## src/rtl/acc_pkg.sv

```systemverilog
// Shared types and defaults for the product accumulator.
// The saturation option (PRODUCT_ACCUMULATOR_SATURATE_EN) is selected in the top module.
package acc_pkg;

  typedef enum logic {
    ACCUM = 1'b0,
    HOLD  = 1'b1
  } state_e;

  localparam int DEF_PROD_W = 6;
  localparam int DEF_ACC_W  = 12;
  localparam int DEF_COUNT  = 4;

  // Counter must hold 0..COUNT inclusive.
  function automatic int cnt_width(input int count);
    return (count < 1) ? 1 : $clog2(count + 1);
  endfunction

endpackage

```

## src/rtl/acc_adder.sv

```systemverilog
// Combinational W-bit adder with carry out; optionally clamps the sum to all-ones on carry.
// Purely combinational, no backpressure.
module acc_adder
  import acc_pkg::*;
#(
  parameter int W        = DEF_ACC_W,
  parameter bit SATURATE = 1'b0
) (
  input  logic [W-1:0] a,
  input  logic [W-1:0] b,
  output logic [W-1:0] sum,
  output logic         carry
);

  logic [W:0] raw;

  always_comb begin
    raw   = {1'b0, a} + {1'b0, b};
    carry = raw[W];
    sum   = (SATURATE && raw[W]) ? {W{1'b1}} : raw[W-1:0];
  end

endmodule

```

## src/rtl/product_accumulator.sv

```systemverilog
// Sums COUNT multiplier products per frame and offers the total on a valid/ready port.
// Define PRODUCT_ACCUMULATOR_SATURATE_EN to clamp the accumulator instead of wrapping.
module product_accumulator
  import acc_pkg::*;
#(
  parameter int PROD_W = DEF_PROD_W,
  parameter int ACC_W  = DEF_ACC_W,
  parameter int COUNT  = DEF_COUNT
) (
  input  logic              clk,
  input  logic              rst_n,
  input  logic              in_valid,
  output logic              in_ready,
  input  logic [PROD_W-1:0] in_prod,
  input  logic              clear,
  output logic              out_valid,
  input  logic              out_ready,
  output logic [ACC_W-1:0]  out_sum,
  output logic              out_ovf
);

  localparam int CNT_W = cnt_width(COUNT);

`ifdef PRODUCT_ACCUMULATOR_SATURATE_EN
  localparam bit SAT = 1'b1;
`else
  localparam bit SAT = 1'b0;
`endif

  state_e             state_q, state_d;
  logic [ACC_W-1:0]   acc_q, acc_d;
  logic [ACC_W-1:0]   out_sum_q, out_sum_d;
  logic [CNT_W-1:0]   cnt_q, cnt_d;
  logic               out_ovf_q, out_ovf_d;
  logic               out_valid_q, out_valid_d;
  logic               in_ready_q, in_ready_d;

  logic [ACC_W-1:0]   add_sum;
  logic               add_carry;
  logic               last_prod;

  acc_adder #(
    .W        (ACC_W),
    .SATURATE (SAT)
  ) u_adder (
    .a     (acc_q),
    .b     (ACC_W'(in_prod)),
    .sum   (add_sum),
    .carry (add_carry)
  );

  assign last_prod = (cnt_q == CNT_W'(COUNT - 1));

  always_comb begin
    state_d     = state_q;
    acc_d       = acc_q;
    cnt_d       = cnt_q;
    out_sum_d   = out_sum_q;
    out_ovf_d   = out_ovf_q;
    out_valid_d = out_valid_q;
    in_ready_d  = in_ready_q;

    if (clear) begin
      // Abort wins over both handshakes; a product offered now is dropped.
      state_d     = ACCUM;
      acc_d       = '0;
      cnt_d       = '0;
      out_ovf_d   = 1'b0;
      out_valid_d = 1'b0;
      in_ready_d  = 1'b1;
    end else if (state_q == ACCUM) begin
      if (in_valid) begin
        acc_d     = add_sum;
        cnt_d     = cnt_q + 1'b1;
        out_ovf_d = out_ovf_q | add_carry;
        if (last_prod) begin
          state_d     = HOLD;
          out_sum_d   = add_sum;
          out_valid_d = 1'b1;
          in_ready_d  = 1'b0;
        end
      end
    end else begin
      if (out_ready) begin
        state_d     = ACCUM;
        acc_d       = '0;
        cnt_d       = '0;
        out_ovf_d   = 1'b0;
        out_valid_d = 1'b0;
        in_ready_d  = 1'b1;
      end
    end
  end

  always_ff @(posedge clk or negedge rst_n) begin
    if (!rst_n) begin
      state_q     <= ACCUM;
      acc_q       <= '0;
      cnt_q       <= '0;
      out_sum_q   <= '0;
      out_ovf_q   <= 1'b0;
      out_valid_q <= 1'b0;
      in_ready_q  <= 1'b1;
    end else begin
      state_q     <= state_d;
      acc_q       <= acc_d;
      cnt_q       <= cnt_d;
      out_sum_q   <= out_sum_d;
      out_ovf_q   <= out_ovf_d;
      out_valid_q <= out_valid_d;
      in_ready_q  <= in_ready_d;
    end
  end

  assign in_ready  = in_ready_q;
  assign out_valid = out_valid_q;
  assign out_sum   = out_sum_q;
  assign out_ovf   = out_ovf_q;

endmodule

```

## config.mk

```make
export PLATFORM = ihp-sg13g2
export DESIGN_NAME = product_accumulator
export DESIGN_NICKNAME = d
export VERILOG_FILES = /design/src/rtl/acc_pkg.sv /design/src/rtl/acc_adder.sv /design/src/rtl/product_accumulator.sv
export SDC_FILE = /design/constraint.sdc
export NUM_CORES = 1
export LEC_CHECK = 0
export ABC_AREA = 1
export BUFFER_PORTS_ARGS = -buffer_cell sg13g2_buf_4
export CORE_MARGIN = 35
export CORE_UTILIZATION = 30
export CTS_BUF_LIST = sg13g2_buf_16
export CTS_CLUSTER_DIAMETER = 80
export DETAILED_ROUTE_END_ITERATION = 10
export GPL_TIMING_DRIVEN = 0
export PLACE_DENSITY = 0.6
export SLEW_MARGIN = 20
export SYNTH_ARGS = -nofsm -noshare
export SYNTH_HDL_FRONTEND = slang
export SYNTH_SLANG_ARGS = --single-unit
```

## constraint.sdc

```tcl
create_clock -name clk -period 2.71 [get_ports clk]
set_clock_uncertainty 0.15 [all_clocks]
set_input_delay 0 -clock clk [delete_from_list [all_inputs] [get_ports clk]]
set_output_delay 0 -clock clk [all_outputs]
set_load 0.05 [all_outputs]
```

==> results of run 1 <==
power groups by stage:
| stage | registers [mW] | logic [mW] | clock network, mW |
|---|---|---|---|
| after floorplan | 0.904 | 0.106 | 0 |
| after global placement | 0.796 | 0.353 | 0 |
| after detailed placement | 0.798 | 0.356 | 0 |
| after CTS | 0.793 | 0.362 | 0.667 |
| after global routing | 0.800 | 0.379 | 0.684 |
| final | 0.792 | 0.348 | 0.654 |
Yosys cell counts:
master           count
sg13g2_dfrbpq_1     31
sg13g2_nand2_1      28
sg13g2_inv_1        22
sg13g2_o21ai_1      13
sg13g2_a21oi_1      10
sg13g2_nor2_1       10
sg13g2_xnor2_1       7
sg13g2_xor2_1        7
sg13g2_mux2_1        5
sg13g2_nand2_2       5
sg13g2_nand3_1       5
sg13g2_nor3_1        4
sg13g2_nand2b_1      2
sg13g2_nand4_1       2
sg13g2_nor2_2        2
sg13g2_nor2b_1       2
sg13g2_a21o_1        1
sg13g2_buf_1         1
sg13g2_inv_2         1
sg13g2_nor3_2        1
worst paths after layout:
check	from	end	slack, ps	cells after the start
max	in_prod[0]	out_sum[11]	910	16
min	rst_n	out_sum[4]	4	2
max reg2reg	state_q	out_sum[10]	960	10
min reg2reg	acc_q[9]	acc_q[9]	140	2
max in group asynchronous	rst_n	acc_q[1]	2090	3
min in group clk	in_valid	acc_q[0]	10	5
area by class of cell:
type / instances / share of cell area, %
repair buffers: 36 / 13.20
clock buffers: 9 / 11.47
inverters: 23 / 3.568
plain buffers: 1 / 0.2039
clock inverters: 1 / 0.1529
multi-input cells: 104 / 28.75
flip-flops and latches: 31 / 42.66
sequential cells by signal, summed over array words and instances, names as in the netlist:
register and count:
out_sum 12, cnt_q 3, out_valid 1, out_ovf 1
state_q 1, in_ready 1, acc_q 12
cell usage in the layout (no fill, tap or decap):
| cell type | Yosys | layout |
|---|---|---|
| sg13g2_nor2_1 | 10 | 10 |
| sg13g2_nand4_1 | 2 | 2 |
| sg13g2_nor3_1 | 4 | 4 |
| sg13g2_buf_1 | 1 | 9 |
| sg13g2_nor2_2 | 2 | 2 |
| sg13g2_nand2_1 | 28 | 28 |
| sg13g2_inv_2 | 1 | 1 |
| sg13g2_dfrbpq_1 | 31 | 31 |
| sg13g2_inv_1 | 22 | 23 |
| sg13g2_dlygate4sd3_1 | 0 | 3 |
| sg13g2_a21oi_1 | 10 | 10 |
| sg13g2_nand3_1 | 5 | 5 |
| sg13g2_nor3_2 | 1 | 1 |
| sg13g2_nor2b_1 | 2 | 2 |
| sg13g2_xnor2_1 | 7 | 7 |
| sg13g2_nand2b_1 | 2 | 2 |
| sg13g2_nand2_2 | 5 | 5 |
| sg13g2_buf_4 | 0 | 25 |
| sg13g2_buf_16 | 0 | 9 |
| sg13g2_mux2_1 | 5 | 5 |
| sg13g2_a21o_1 | 1 | 1 |
| sg13g2_xor2_1 | 7 | 7 |
| sg13g2_o21ai_1 | 13 | 13 |
logic make-up (layout without fill, tap and decap cells):
kind of cell / after synthesis / after routing / share of synthesized area (%)
compound gates: 24 / 24 / 8.271
xor+xnor: 14 / 14 / 7.593
buf+inv: 24 / 70 / 5.017
flops: 31 / 31 / 56.75
mux: 5 / 5 / 3.390
simple gates: 61 / 61 / 18.98
per-layer routing:
| layer | track usage, % | vias to the layer above | part of all wire, % |
|---|---|---|---|
| Metal5 | 0 | - | 0 |
| Metal4 | 0 | 0 | 0.71 |
| Metal3 | 4.607 | 10 | 44 |
| Metal2 | 6.687 | 495 | 55 |
| Metal1 | - | 624 | - |
==> flow_results.org, run 1 <==
** Status
- The flow ran to the end, and the final reports show no timing, DRC or antenna violations.

** Yosys
- Cell count after synthesis :: between 150 and 200
- Synthesized cell area :: 2676 sq um
- Sequential cells were found to cover 56.75% of the synthesized design area.
- The share of synthesized area in the top cell type comes to between 50% and 60%.
- After synthesis, the cell types taking the most area are sg13g2_dfrbpq_1 (57%), sg13g2_nand2_1 (7.6%), sg13g2_inv_1 (4.5%), sg13g2_o21ai_1 (4.4%), sg13g2_xnor2_1 (3.8%).
- Post-synthesis register bit count :: 31
- Counting every net in the synthesized netlist gives 170.
- Post-synth cell types :: 20
- The synthesized design spends more area on one cell type than any other, namely sg13g2_dfrbpq_1.
- A synthesized cell averages roughly 17 sq um.
- Syn. warnings :: 1

** Floorplanning
- Core area :: around 8500 sq um
- The flow inserted 0 tap cells.
- Top Ports :: 26
- Die boundary width :: 164.5 microns
- Die Outline Area :: 27040 sq um
- The die is approximately 160 microns tall.
- The floorplan has 24 rows.
- Starting density of the core :: 31.36%

** Route
- Wires add up to a little over 5000 microns.
- Via count :: around 1100
- Wl on Metal2 :: about 2900 microns
- The first detailed-routing pass ran for 4 iterations.
- The detail route stage leaves a number of antenna-violating nets equal to 0.
- Drt initial violations :: 33
- In the detailed route, the total length drawn on Metal4 is 37 microns.
- Summed over all nets, wire length on Metal3 after detailed routing comes to ~2300 microns.
- Dividing the detail-routed wire length by the instance count gives ~25 microns.
- For this run, design rule violations remaining after detail routing come to 0.
- Vias per std cell :: 5.507

** Timing
- The number of max-fanout violations in the final report came to 0.
- The number of hold violations in the final report is 0.
- Derived from the worst setup path, the maximum achievable clock frequency is 556.1 MHz.
- For the finished layout, the period the worst path requires is 1798 ps.
- Max-slew violation count :: 0
- Headroom to the max-slew limit :: 85.74%
- RSZ-0062 raised after global routing :: false
- Final setup vio count :: 0
- Share of the clock period used by the worst path after layout :: about two thirds
- Least-Margin Pin Slew :: between 300 and 400 ps
- Total negative setup slack :: 0 ps
- Minimum hold slack :: 4.287 ps
- Setup slack after layout :: 911.7 ps

** Pwr
- Combinational logic burns a little under 20% of the power.
- Part of the total power dissipated in the clock network :: 36.4%
- Internal power comes to between 1 and 1.5 mW.
- For this design the ratio of total power to cell area is 504.1 nW/um^2.
- In this run, flip-flops and latches consume approximately 44% of the power.
- Power spent charging and discharging nets :: 0.4199 mW
- Overall power consumption after layout is estimated at 1.795 mW.
- Of the total power, the share spent switching nets is around a quarter.
- Summed over all cells, the static leakage comes to 334.8 nW.
- VDD sags by at most roughly 2.9 mV.

** Worst setup path
- Worst stage delay on the critical path :: roughly 350 ps
- On the critical path, the stage with the largest delay is an instance of sg13g2_dlygate4sd3_1.
- Classification of the worst setup path :: in2reg
- Largest delay contributor family on the critical path :: simple AND/OR/NAND/NOR gates
- Traced cell by cell, the critical path runs through dlygate4sd3_1, buf_4, nand2_2, o21ai_1, nand2_1, nand2_2, nand2_2, nand2_2, nand2_2, nand3_1, nand4_1, nor3_2, nand2_1, nand2_1, nand3_1, nand2_1.
- STA classifies the critical path startpoint as an input pin.
- The number of buffers and inverters on the critical path is 2.
- Among the stages of the critical path, the cell type that occurs most often is sg13g2_nand2_2.
- Critical path data required time :: 2600 ps
- Arrival time worst endpoint :: roughly 1700 ps
- The worst setup path is captured at a flip-flop.
- Of all nets on the critical path, the largest fanout is 4.

** Place
- Total placed instance area :: 3097 sq um
- In this run the tool buffered the top-level ports with 25 buffer cells.
- Dpl hpwl :: 3896 microns
- The congestion estimate from routability-driven global placement came to 0.4756.
- Once placement completed, the tool counted placed cells totaling approximately 190.
- Worst setup slack after placement :: 969.6 ps

** Clocking
- TritonCTS built the clock tree.
- Insertion delay of the later-clocked pin in the worst-skew pair :: 160 ps
- Clock-pin slew on the worst setup and hold paths :: around 20 ps
- Setup Fix Bufs, Post-CTS :: 0
- After clock tree synthesis, the flow added hold-fix buffers numbering 3.
- Worst-case clock buffer depth :: 2
- Once the clock tree was built, the resizer swapped 0 gates to a different size.
- Clock buffers created by TritonCTS :: 9
- CTS placed an instance of sg13g2_buf_16 at the clock tree root.
- The tree built by TritonCTS fans out to 31 sinks.
- The H-tree generated during clock tree synthesis spans 3 levels.

** Layout
- The finished cells cover 3560 sq um.
- Fin nets :: 217
- From synthesis to final layout, the design area changed by 33.02%.
- Number of cells in the finished layout apart from fillers :: between 200 and 250
- Registers take 1519 sq um.
- The number of antenna diodes in the final layout is 0.
- Proportion of layout cells with a drive suffix above 1 :: between 20% and 30%
- Footprint of the multi-input gates :: 1023 sq um
- Post-route core utilization :: 41.71%
- # fillers :: between 500 and 600

** Min path
- In this run the worst hold path is classified as in2async.

** Global route
- The number of antenna violations at the first check in global routing came to 0.
- Summed over all layers, the global routing overflow is 0.
- Largest net degree at the start of global routing :: 9
- The first global-routing pass estimated 7905 microns of wire.
- Total global routing track utilization :: 2.770%
- The number of global-route vias before repair is 1181.

** Job
- Max-cap violations :: 0
Note: power is estimated with default switching activity, not from simulation.
==> run 2, diff against run 1 <==
--- a/config.mk
+++ b/config.mk
@@ -5,7 +5,7 @@
 export SDC_FILE = /design/constraint.sdc
 export NUM_CORES = 1
 export LEC_CHECK = 0
-export ABC_AREA = 1
+export ABC_AREA = 0
 export BUFFER_PORTS_ARGS = -buffer_cell sg13g2_buf_4
 export CORE_MARGIN = 35
 export CORE_UTILIZATION = 30
@@ -13,7 +13,7 @@
 export CTS_CLUSTER_DIAMETER = 80
 export DETAILED_ROUTE_END_ITERATION = 10
 export GPL_TIMING_DRIVEN = 0
-export PLACE_DENSITY = 0.6
+export PLACE_DENSITY = 0.59
 export SLEW_MARGIN = 20
 export SYNTH_ARGS = -nofsm -noshare
 export SYNTH_HDL_FRONTEND = slang
==> constraint.sdc (replaced) <==
create_clock -name clk -period 1.72 [get_ports clk]
set_clock_uncertainty 0.15 [all_clocks]
set_input_delay 0 -clock clk [delete_from_list [all_inputs] [get_ports clk]]
set_output_delay 0 -clock clk [all_outputs]
set_load 0.05 [all_outputs]
==> flow_results.org, run 2 <==
** Timing
- Hold Violations, Final :: 0
- The worst path uses 92.87% of the clock period.
- For the pin with the worst max-slew slack, the measured transition is 357.3 ps.
- Headroom to the max-slew limit came out at between 80% and 90%.
- The max-slew violation count is 0.
- Max Freq :: 626.1 MHz
- The number of max-fanout violations in the final report came to 0.
- Setup repair after global routing left no endpoint under its margin.
- Total negative setup slack :: 0 ps
- Final critical path time including I/O delays and setup :: around 1600 ps
- Setup violations remaining at the end of the flow were counted as 0.

** Route
- In the routed layout, each cell is associated on average with a via count of around 6.0.
- Remaining antenna violation count after routing :: 0
- Via count :: 1453
- Total wire length after detailed routing :: 6479 microns
- The first TritonRoute pass finished after 4 iterations.
- For this block, the initial DRC count from the detailed router was 63.
- Dividing the detail-routed wire length by the instance count gives 26.77 microns.
- Residual DRC count :: 0

** Yosys
- Synthesized-area fraction occupied by xor and xnor cells :: 7.903%
- Largest family of logic cells by synthesized area :: simple AND/OR/NAND/NOR gates
- By area the synthesized netlist is led by sg13g2_dfrbpq_1 (49%), sg13g2_o21ai_1 (9.3%), sg13g2_xnor2_1 (6.0%), sg13g2_nand2_1 (5.8%), sg13g2_a21o_1 (4.5%).
- Top FF cell, synth :: sg13g2_dfrbpq_1
- The most common cell in the synthesized netlist is sg13g2_o21ai_1.
- After synthesis, flip-flops and latches occupy just under 50% of the total area.
- Post-synthesis register bit count :: 31
- Of the post-synthesis cell area, the part taken by muxes is 1.743%.
- Cell accounting for the most synthesized area :: sg13g2_dfrbpq_1
- The netlist uses 26 different library cells.
- After synthesis the cells add up to 3123 sq um.
- For this run, the number of Yosys warnings is 1.
- Top cells by count, synth :: sg13g2_o21ai_1 (32), sg13g2_dfrbpq_1 (31), sg13g2_nand2_1 (25), sg13g2_nor2_1 (15), sg13g2_xnor2_1 (13)
- Area fraction in compound gates after synthesis :: between 15 and 20%
- After Yosys synthesis, and, or, nand and nor cells account for 20.40% of the synthesized area.
- Synthesis produced a netlist with a net count of between 200 and 250.
- Post-Syn Area per Cell :: 16.10 sq um
- Cell count after synthesis :: 194
- The share of synthesized area in the top cell type comes to 48.64%.

** Worst setup path
- The worst setup path is of the reg2reg kind.
- Kind of end point of the critical path :: flip-flop
- Walking the worst path, the cells encountered are buf_8, buf_1, a21oi_1, o21ai_1, nor2b_1, o21ai_1, a21o_1, a21o_1.
- In this run the worst path has a maximum fanout of 8.
- Slowest cell on crit path :: sg13g2_nor2b_1
- At the worst endpoint, the arrival time is 1490 ps.
- Setup crit start kind :: flip-flop
- Number of buffers and inverters on the critical path :: 2
- The largest single stage delay on the critical path is 210 ps.
- Largest delay contributor family on the critical path :: compound AO/OA/AOI/OAI gates
- STA puts the critical path data required time at 1620 ps.

** Floorplanning
- Die Outline Area :: between 20000 and 30000 sq um
- The total area inside the core boundary comes to around 10000 sq um.
- Top Ports :: 26
- Die H :: 172.0 microns
- FP Rows :: 26
- Tapcell Cnt :: 0
- Once the floorplan was initialized, standard cells occupied 31.22% of the core.
- Die boundary width :: 172.0 microns

** Layout
- The area growth from synthesis to layout is 28.76%.
- Footprint of the flip-flops and latches :: 1519 sq um
- In the final design database the tool counted 254 nets.
- Top library cells by usage in the layout, fill and taps aside :: sg13g2_o21ai_1 (32), sg13g2_dfrbpq_1 (31), sg13g2_nand2_1 (25), sg13g2_buf_4 (25)
- Footprint of the multi-input gates :: ~1500 sq um
- Number of cells in the finished layout apart from fillers :: between 200 and 250
- Count of inserted antenna diode cells :: 0
- Leaving out fill and tap cells, the most frequent cell in the layout is sg13g2_o21ai_1.
- # fillers :: 615
- Proportion of layout cells with a drive suffix above 1 :: 15.29%

** Clocking
- CTS sink cnt :: 31
- No sink is reached through more buffers than the 2 on the longest clock path.
- Clock-pin slew on the worst setup and hold paths :: 20 ps
- Max H-tree Level :: 3
- TritonCTS built the clock tree.
- Clock buffers created by TritonCTS :: 9
- For the worst-skew pair, the clock arrives at the later sink with an insertion delay of 160 ps.
- Cell chosen for the clock root :: sg13g2_buf_16
- After clock tree synthesis, the repair step resized 0 gates.

** Global route
- The number of global-route vias before repair came to 1531.
- Largest net degree at the start of global routing :: 9
- Summed over all layers, the global routing overflow is 0.
- Across every metal layer, demand over resource in global routing totals under 10%.
- The number of antenna violations at the first check in global routing was 0.
- The first global-routing pass estimated around 9900 microns of wire.

** Status
- The run finished with clean final reports.

** Min path
- Hold Path Class :: in2reg

** Pwr
- Dividing total power by cell area gives a power density of about 650 nW/um^2.
- In this run the static leakage power is roughly 400 nW.
- Worst ir drop on vdd :: 4.360 mV

** Place
- The congestion estimate from routability-driven global placement came to 0.4913.
- Input and output buffers added on the ports amount to 25.
- Number of placed instances, taps included :: 229
- Once detailed placement completed, the half-perimeter wirelength came to about 5000 microns.

** Job
- Across the run, the number of max-cap violations was 0.
## run 2: final timing paths
path	start	cells past startpoint	endpoint	slack (ps)
min	in_prod[1]	4	acc_q[1]	20
min in group asynchronous	rst_n	2	out_sum[11]	40
min reg2reg	out_sum[4]	2	out_sum[4]	130
max reg2reg	acc_q[4]	8	acc_q[10]	120
max	acc_q[4]	8	acc_q[10]	120
max in group asynchronous	rst_n	3	acc_q[3]	1060
## run 2: per-layer routing
| metal | vias up | global-route usage, % | wire (microns) | share of wire, % |
|---|---|---|---|---|
| Metal1 | 788 | - | - | - |
| Metal2 | 647 | 7.041 | 3276 | 51 |
| Metal3 | 18 | 5.696 | 3151 | 49 |
| Metal4 | 0 | 0 | 52 | 0.80 |
| Metal5 | - | 0 | 0 | 0 |
## run 2: metrics by stage
step | hold slack, ps | setup slack, ps | power (mW) | area (sq um) | util [%]
2_1_floorplan | -69.06 | 401.4 | 1.451 | 3123 | -
3_3_place_gp | 11.50 | 270.8 | 1.603 | 3485 | 34.85
3_5_place_dp | 19.90 | 150.1 | 1.613 | 3558 | 35.58
4_1_cts | 13.09 | 124.9 | 2.655 | 4021 | 40.20
5_1_grt | 33.68 | 22.56 | 2.724 | 4021 | 40.20
6_report | 18.84 | 122.7 | 2.626 | 4021 | 40.20
## run 2: power breakdown
| part | switching (mW) | total, mW | internal (mW) |
|---|---|---|---|
| logic | 0.258 | 0.436 | 0.178 |
| registers | 0.0477 | 1.17 | 1.12 |
| clock network | 0.263 | 1.02 | 0.759 |
## run 2: logic make-up after synthesis
| logic type | count (synthesis) |
|---|---|
| compound gates | 56 |
| xor+xnor | 17 |
| simple gates | 74 |
| flops | 31 |
| buf+inv | 13 |
| mux | 3 |
## run 2: layout make-up
cell class / count / share of cell area (%)
Clock buffer: 9 / 10.15
Clock inverter: 1 / 0.1354
Inverter: 7 / 0.9477
Buffer: 6 / 1.489
Sequential cell: 31 / 37.77
Multi-Input combinational cell: 150 / 37.45
Timing Repair Buffer: 38 / 12.05
## run 2: worst register-to-register path, stage by stage, from the launching register on
cell,delay [ps]
sg13g2_dfrbpq_1,180
sg13g2_buf_8,80
sg13g2_buf_1,150
sg13g2_a21oi_1,100
sg13g2_o21ai_1,190
sg13g2_nor2b_1,210
sg13g2_o21ai_1,170
sg13g2_a21o_1,150
sg13g2_a21o_1,110
## run 2: what timing repair did
item,CTS,global route
endpoints found under the setup margin,0,0
hold endpoints to repair,8,0
hold buffers,3,0
setup buffers,0,0
==> run 3, diff against run 2 <==
--- a/config.mk
+++ b/config.mk
@@ -13,7 +13,7 @@
 export CTS_CLUSTER_DIAMETER = 80
 export DETAILED_ROUTE_END_ITERATION = 10
 export GPL_TIMING_DRIVEN = 0
-export PLACE_DENSITY = 0.59
+export PLACE_DENSITY = 0.46
 export SLEW_MARGIN = 20
 export SYNTH_ARGS = -nofsm -noshare
 export SYNTH_HDL_FRONTEND = slang
==> flow_results.org, run 3 (synthesis results as in run 2) <==
** Status
- Status :: completed

** Route
- Once detail routing completed, the nets flagged for antenna violations numbered 0.
- The routed design has 6784 microns of wire.
- Residual DRC count :: 0
- The detailed router finished its first iteration with 46 violations.
- The routed layout has 1461 vias.
- Number of iterations in the first detailed-routing pass :: 3
- Using the TritonRoute via totals, the vias-per-cell ratio works out to 6.037.
- Wirelength per Cell :: 28.03 microns

** Clocking
- Worst-case clock buffer depth :: 2
- Cell chosen for the clock root :: sg13g2_buf_16
- Clock latency on the worst-skew pair, taken at its later pin, is around 160 ps.
- The clock tree synthesis step divided the H-tree into 3 levels.
- Clock tree synthesis found a total of 31 sinks.
- Clock-pin slew on the worst setup and hold paths :: 20 ps
- TritonCTS built the clock tree.
- In this run, CTS created clock tree buffers numbering 9.

** Global route
- First-pass GRT wire length :: 10430 microns
- Global routing finished with a remaining overflow of 0.
- Number of global-route vias before repair :: 1534
- Entering global routing, the biggest net connects 9 pins.
- Total global routing track utilization :: 3.298%
- Antenna violations before repair :: 0

** Floorplanning
- Measured along the x axis, the die boundary spans approximately 170 microns.
- Core area :: 10000 sq um
- Die H :: approximately 170 microns
- Tapcell Cnt :: 0
- For this configuration, the core starts out at a cell density of 31.22%.
- For this design the top-level I/O count stands at 26.
- The floorplan has 26 rows.
- Die Outline Area :: 29590 sq um

** Worst setup path
- The worst register-to-register path begins at acc_q[4].
- Kind of end point of the critical path :: flip-flop
- R2R Path End :: acc_q[10]
- Classification of the worst setup path :: reg2reg
- Reg-to-reg setup timing slack :: 130 ps
- Counting cells, the worst reg-to-reg path comes to 8.
- Along the worst path, the maximum fanout reaches 8.
- At the worst endpoint, the required time is 1610 ps.
- STA classifies the critical path startpoint as a flip-flop.
- Arrival time worst endpoint :: around 1500 ps

** Timing
- Least-Margin Pin Slew :: 411.0 ps
- Final critical path time including I/O delays and setup :: 1585 ps
- The final critical path takes up between 90% and 100% of the cycle.
- RSZ-0062 raised after global routing :: false
- Setup slack after layout :: 134.9 ps
- After routing, the total negative slack on setup checks comes to 0 ps.
- Setup violations remaining at the end of the flow were counted as 0.
- Max Freq :: between 600 and 700 MHz
- Max-slew violation count :: 0
- The worst pin sits at a relative slew slack of 83.61%.
- Hold Violations, Final :: 0
- Pins over their fanout limit :: 0

** Min path
- Along the worst hold path, the cell count comes to 4.
- The min-delay analysis places its worst path in the category in2reg.
- The worst hold path begins at in_prod[1].
- Sink of the worst hold path :: acc_q[1]

** Layout
- Once layout is complete, the cells apart from fillers number 242.
- 0 antenna diodes ended up in the layout.
- The top cell types in the final layout, fill and taps aside, are sg13g2_o21ai_1 (32), sg13g2_dfrbpq_1 (31), sg13g2_nand2_1 (25), sg13g2_buf_4 (25).
- The library cell used most frequently in the layout, excluding fill and tap cells, is sg13g2_o21ai_1.
- In the final design database the tool counted about 250 nets.
- Compared with the post-synthesis result, the final layout area differs by 28.88%.
- Final standard cell area without fillers :: 4024 sq um
- In the final layout, the share of cells above drive strength 1 is 15.70%.

** Pwr
- In this run the static leakage power is between 300 and 400 nW.
- Power spread over the standard cell area amounts to ~660 nW/um^2.
- Worst ir drop on vdd :: 5.093 mV

** Place
- At the end of routability-driven placement, the weighted congestion stood at 0.4960.
- The number of placed instances, taps included, is 229.
- Worst setup slack after placement :: ~110 ps
- After detailed placement, the total cell area comes to 3558 sq um.
- The wire-length estimate of the detail-placed layout is 5230 microns.
- The count of buffers added on input and output ports is 25.

** Job
- Max-cap violations :: 0
==> run 3: where the power goes <==
group / internal (mW) / switching (mW) / total, mW
Clock: 0.760 / 0.274 / 1.03
Combinational: 0.179 / 0.260 / 0.439
Sequential: 1.12 / 0.0484 / 1.17
==> run 3: metal layers <==
layer | wire [microns] | vias up | track usage (%)
Metal1 | - | 792 | -
Metal5 | 0 | - | 0
Metal3 | 3383 | 6 | 6.054
Metal2 | 3387 | 663 | 7.238
Metal4 | 13 | 0 | 0
==> run 3: what timing repair did <==
item,CTS,global route
endpoints found under the hold margin,8,0
resized for setup,0,1
setup buffers,0,0
endpoints found under the setup margin,0,2
hold buffers,3,0
==> run 3: final cells by class <==
class / instances / area [sq um]
Inverter: 7 / 38.10
Sequential cell: 31 / 1519
Clock inverter: 1 / 5.443
Buffer: 6 / 59.88
Clock buffer: 9 / 408.2
Multi-Input combinational cell: 150 / 1510
Timing Repair Buffer: 38 / 484.4
Fill cell: 649 / 5977
==> run 3: metrics by stage <==
| stage | hold slack, ps | util [%] | total power, mW |
|---|---|---|---|
| 2_1_floorplan | -69.06 | - | 1.451 |
| 3_3_place_gp | 16.60 | 34.85 | 1.607 |
| 3_5_place_dp | 13.77 | 35.58 | 1.618 |
| 4_1_cts | 1.069 | 40.20 | 2.664 |
| 5_1_grt | 31.84 | 40.24 | 2.733 |
| 6_report | 10.49 | 40.24 | 2.640 |
==> run 3: worst max-delay path by stage <==
stage / start / slack [ps] / endpoint / cells after the start
finish: acc_q[4] / 130 / acc_q[10] / 8
detailed placement: acc_q[4] / 110 / acc_q[10] / 8
global route: acc_q[4] / 30 / out_sum[10] / 8
floorplan: acc_q[1] / 400 / out_sum[5] / 6
CTS: acc_q[4] / 90 / acc_q[10] / 8
global placement: acc_q[1] / 240 / out_sum[4] / 6
==> run 3: critical path, stage by stage (launching register included) <==
cell and delay [ps]:
sg13g2_dfrbpq_1 180, sg13g2_buf_8 70, sg13g2_buf_1 170, sg13g2_a21oi_1 110, sg13g2_o21ai_1 180, sg13g2_nor2b_2 190
sg13g2_o21ai_1 160, sg13g2_a21o_1 150, sg13g2_a21o_1 110
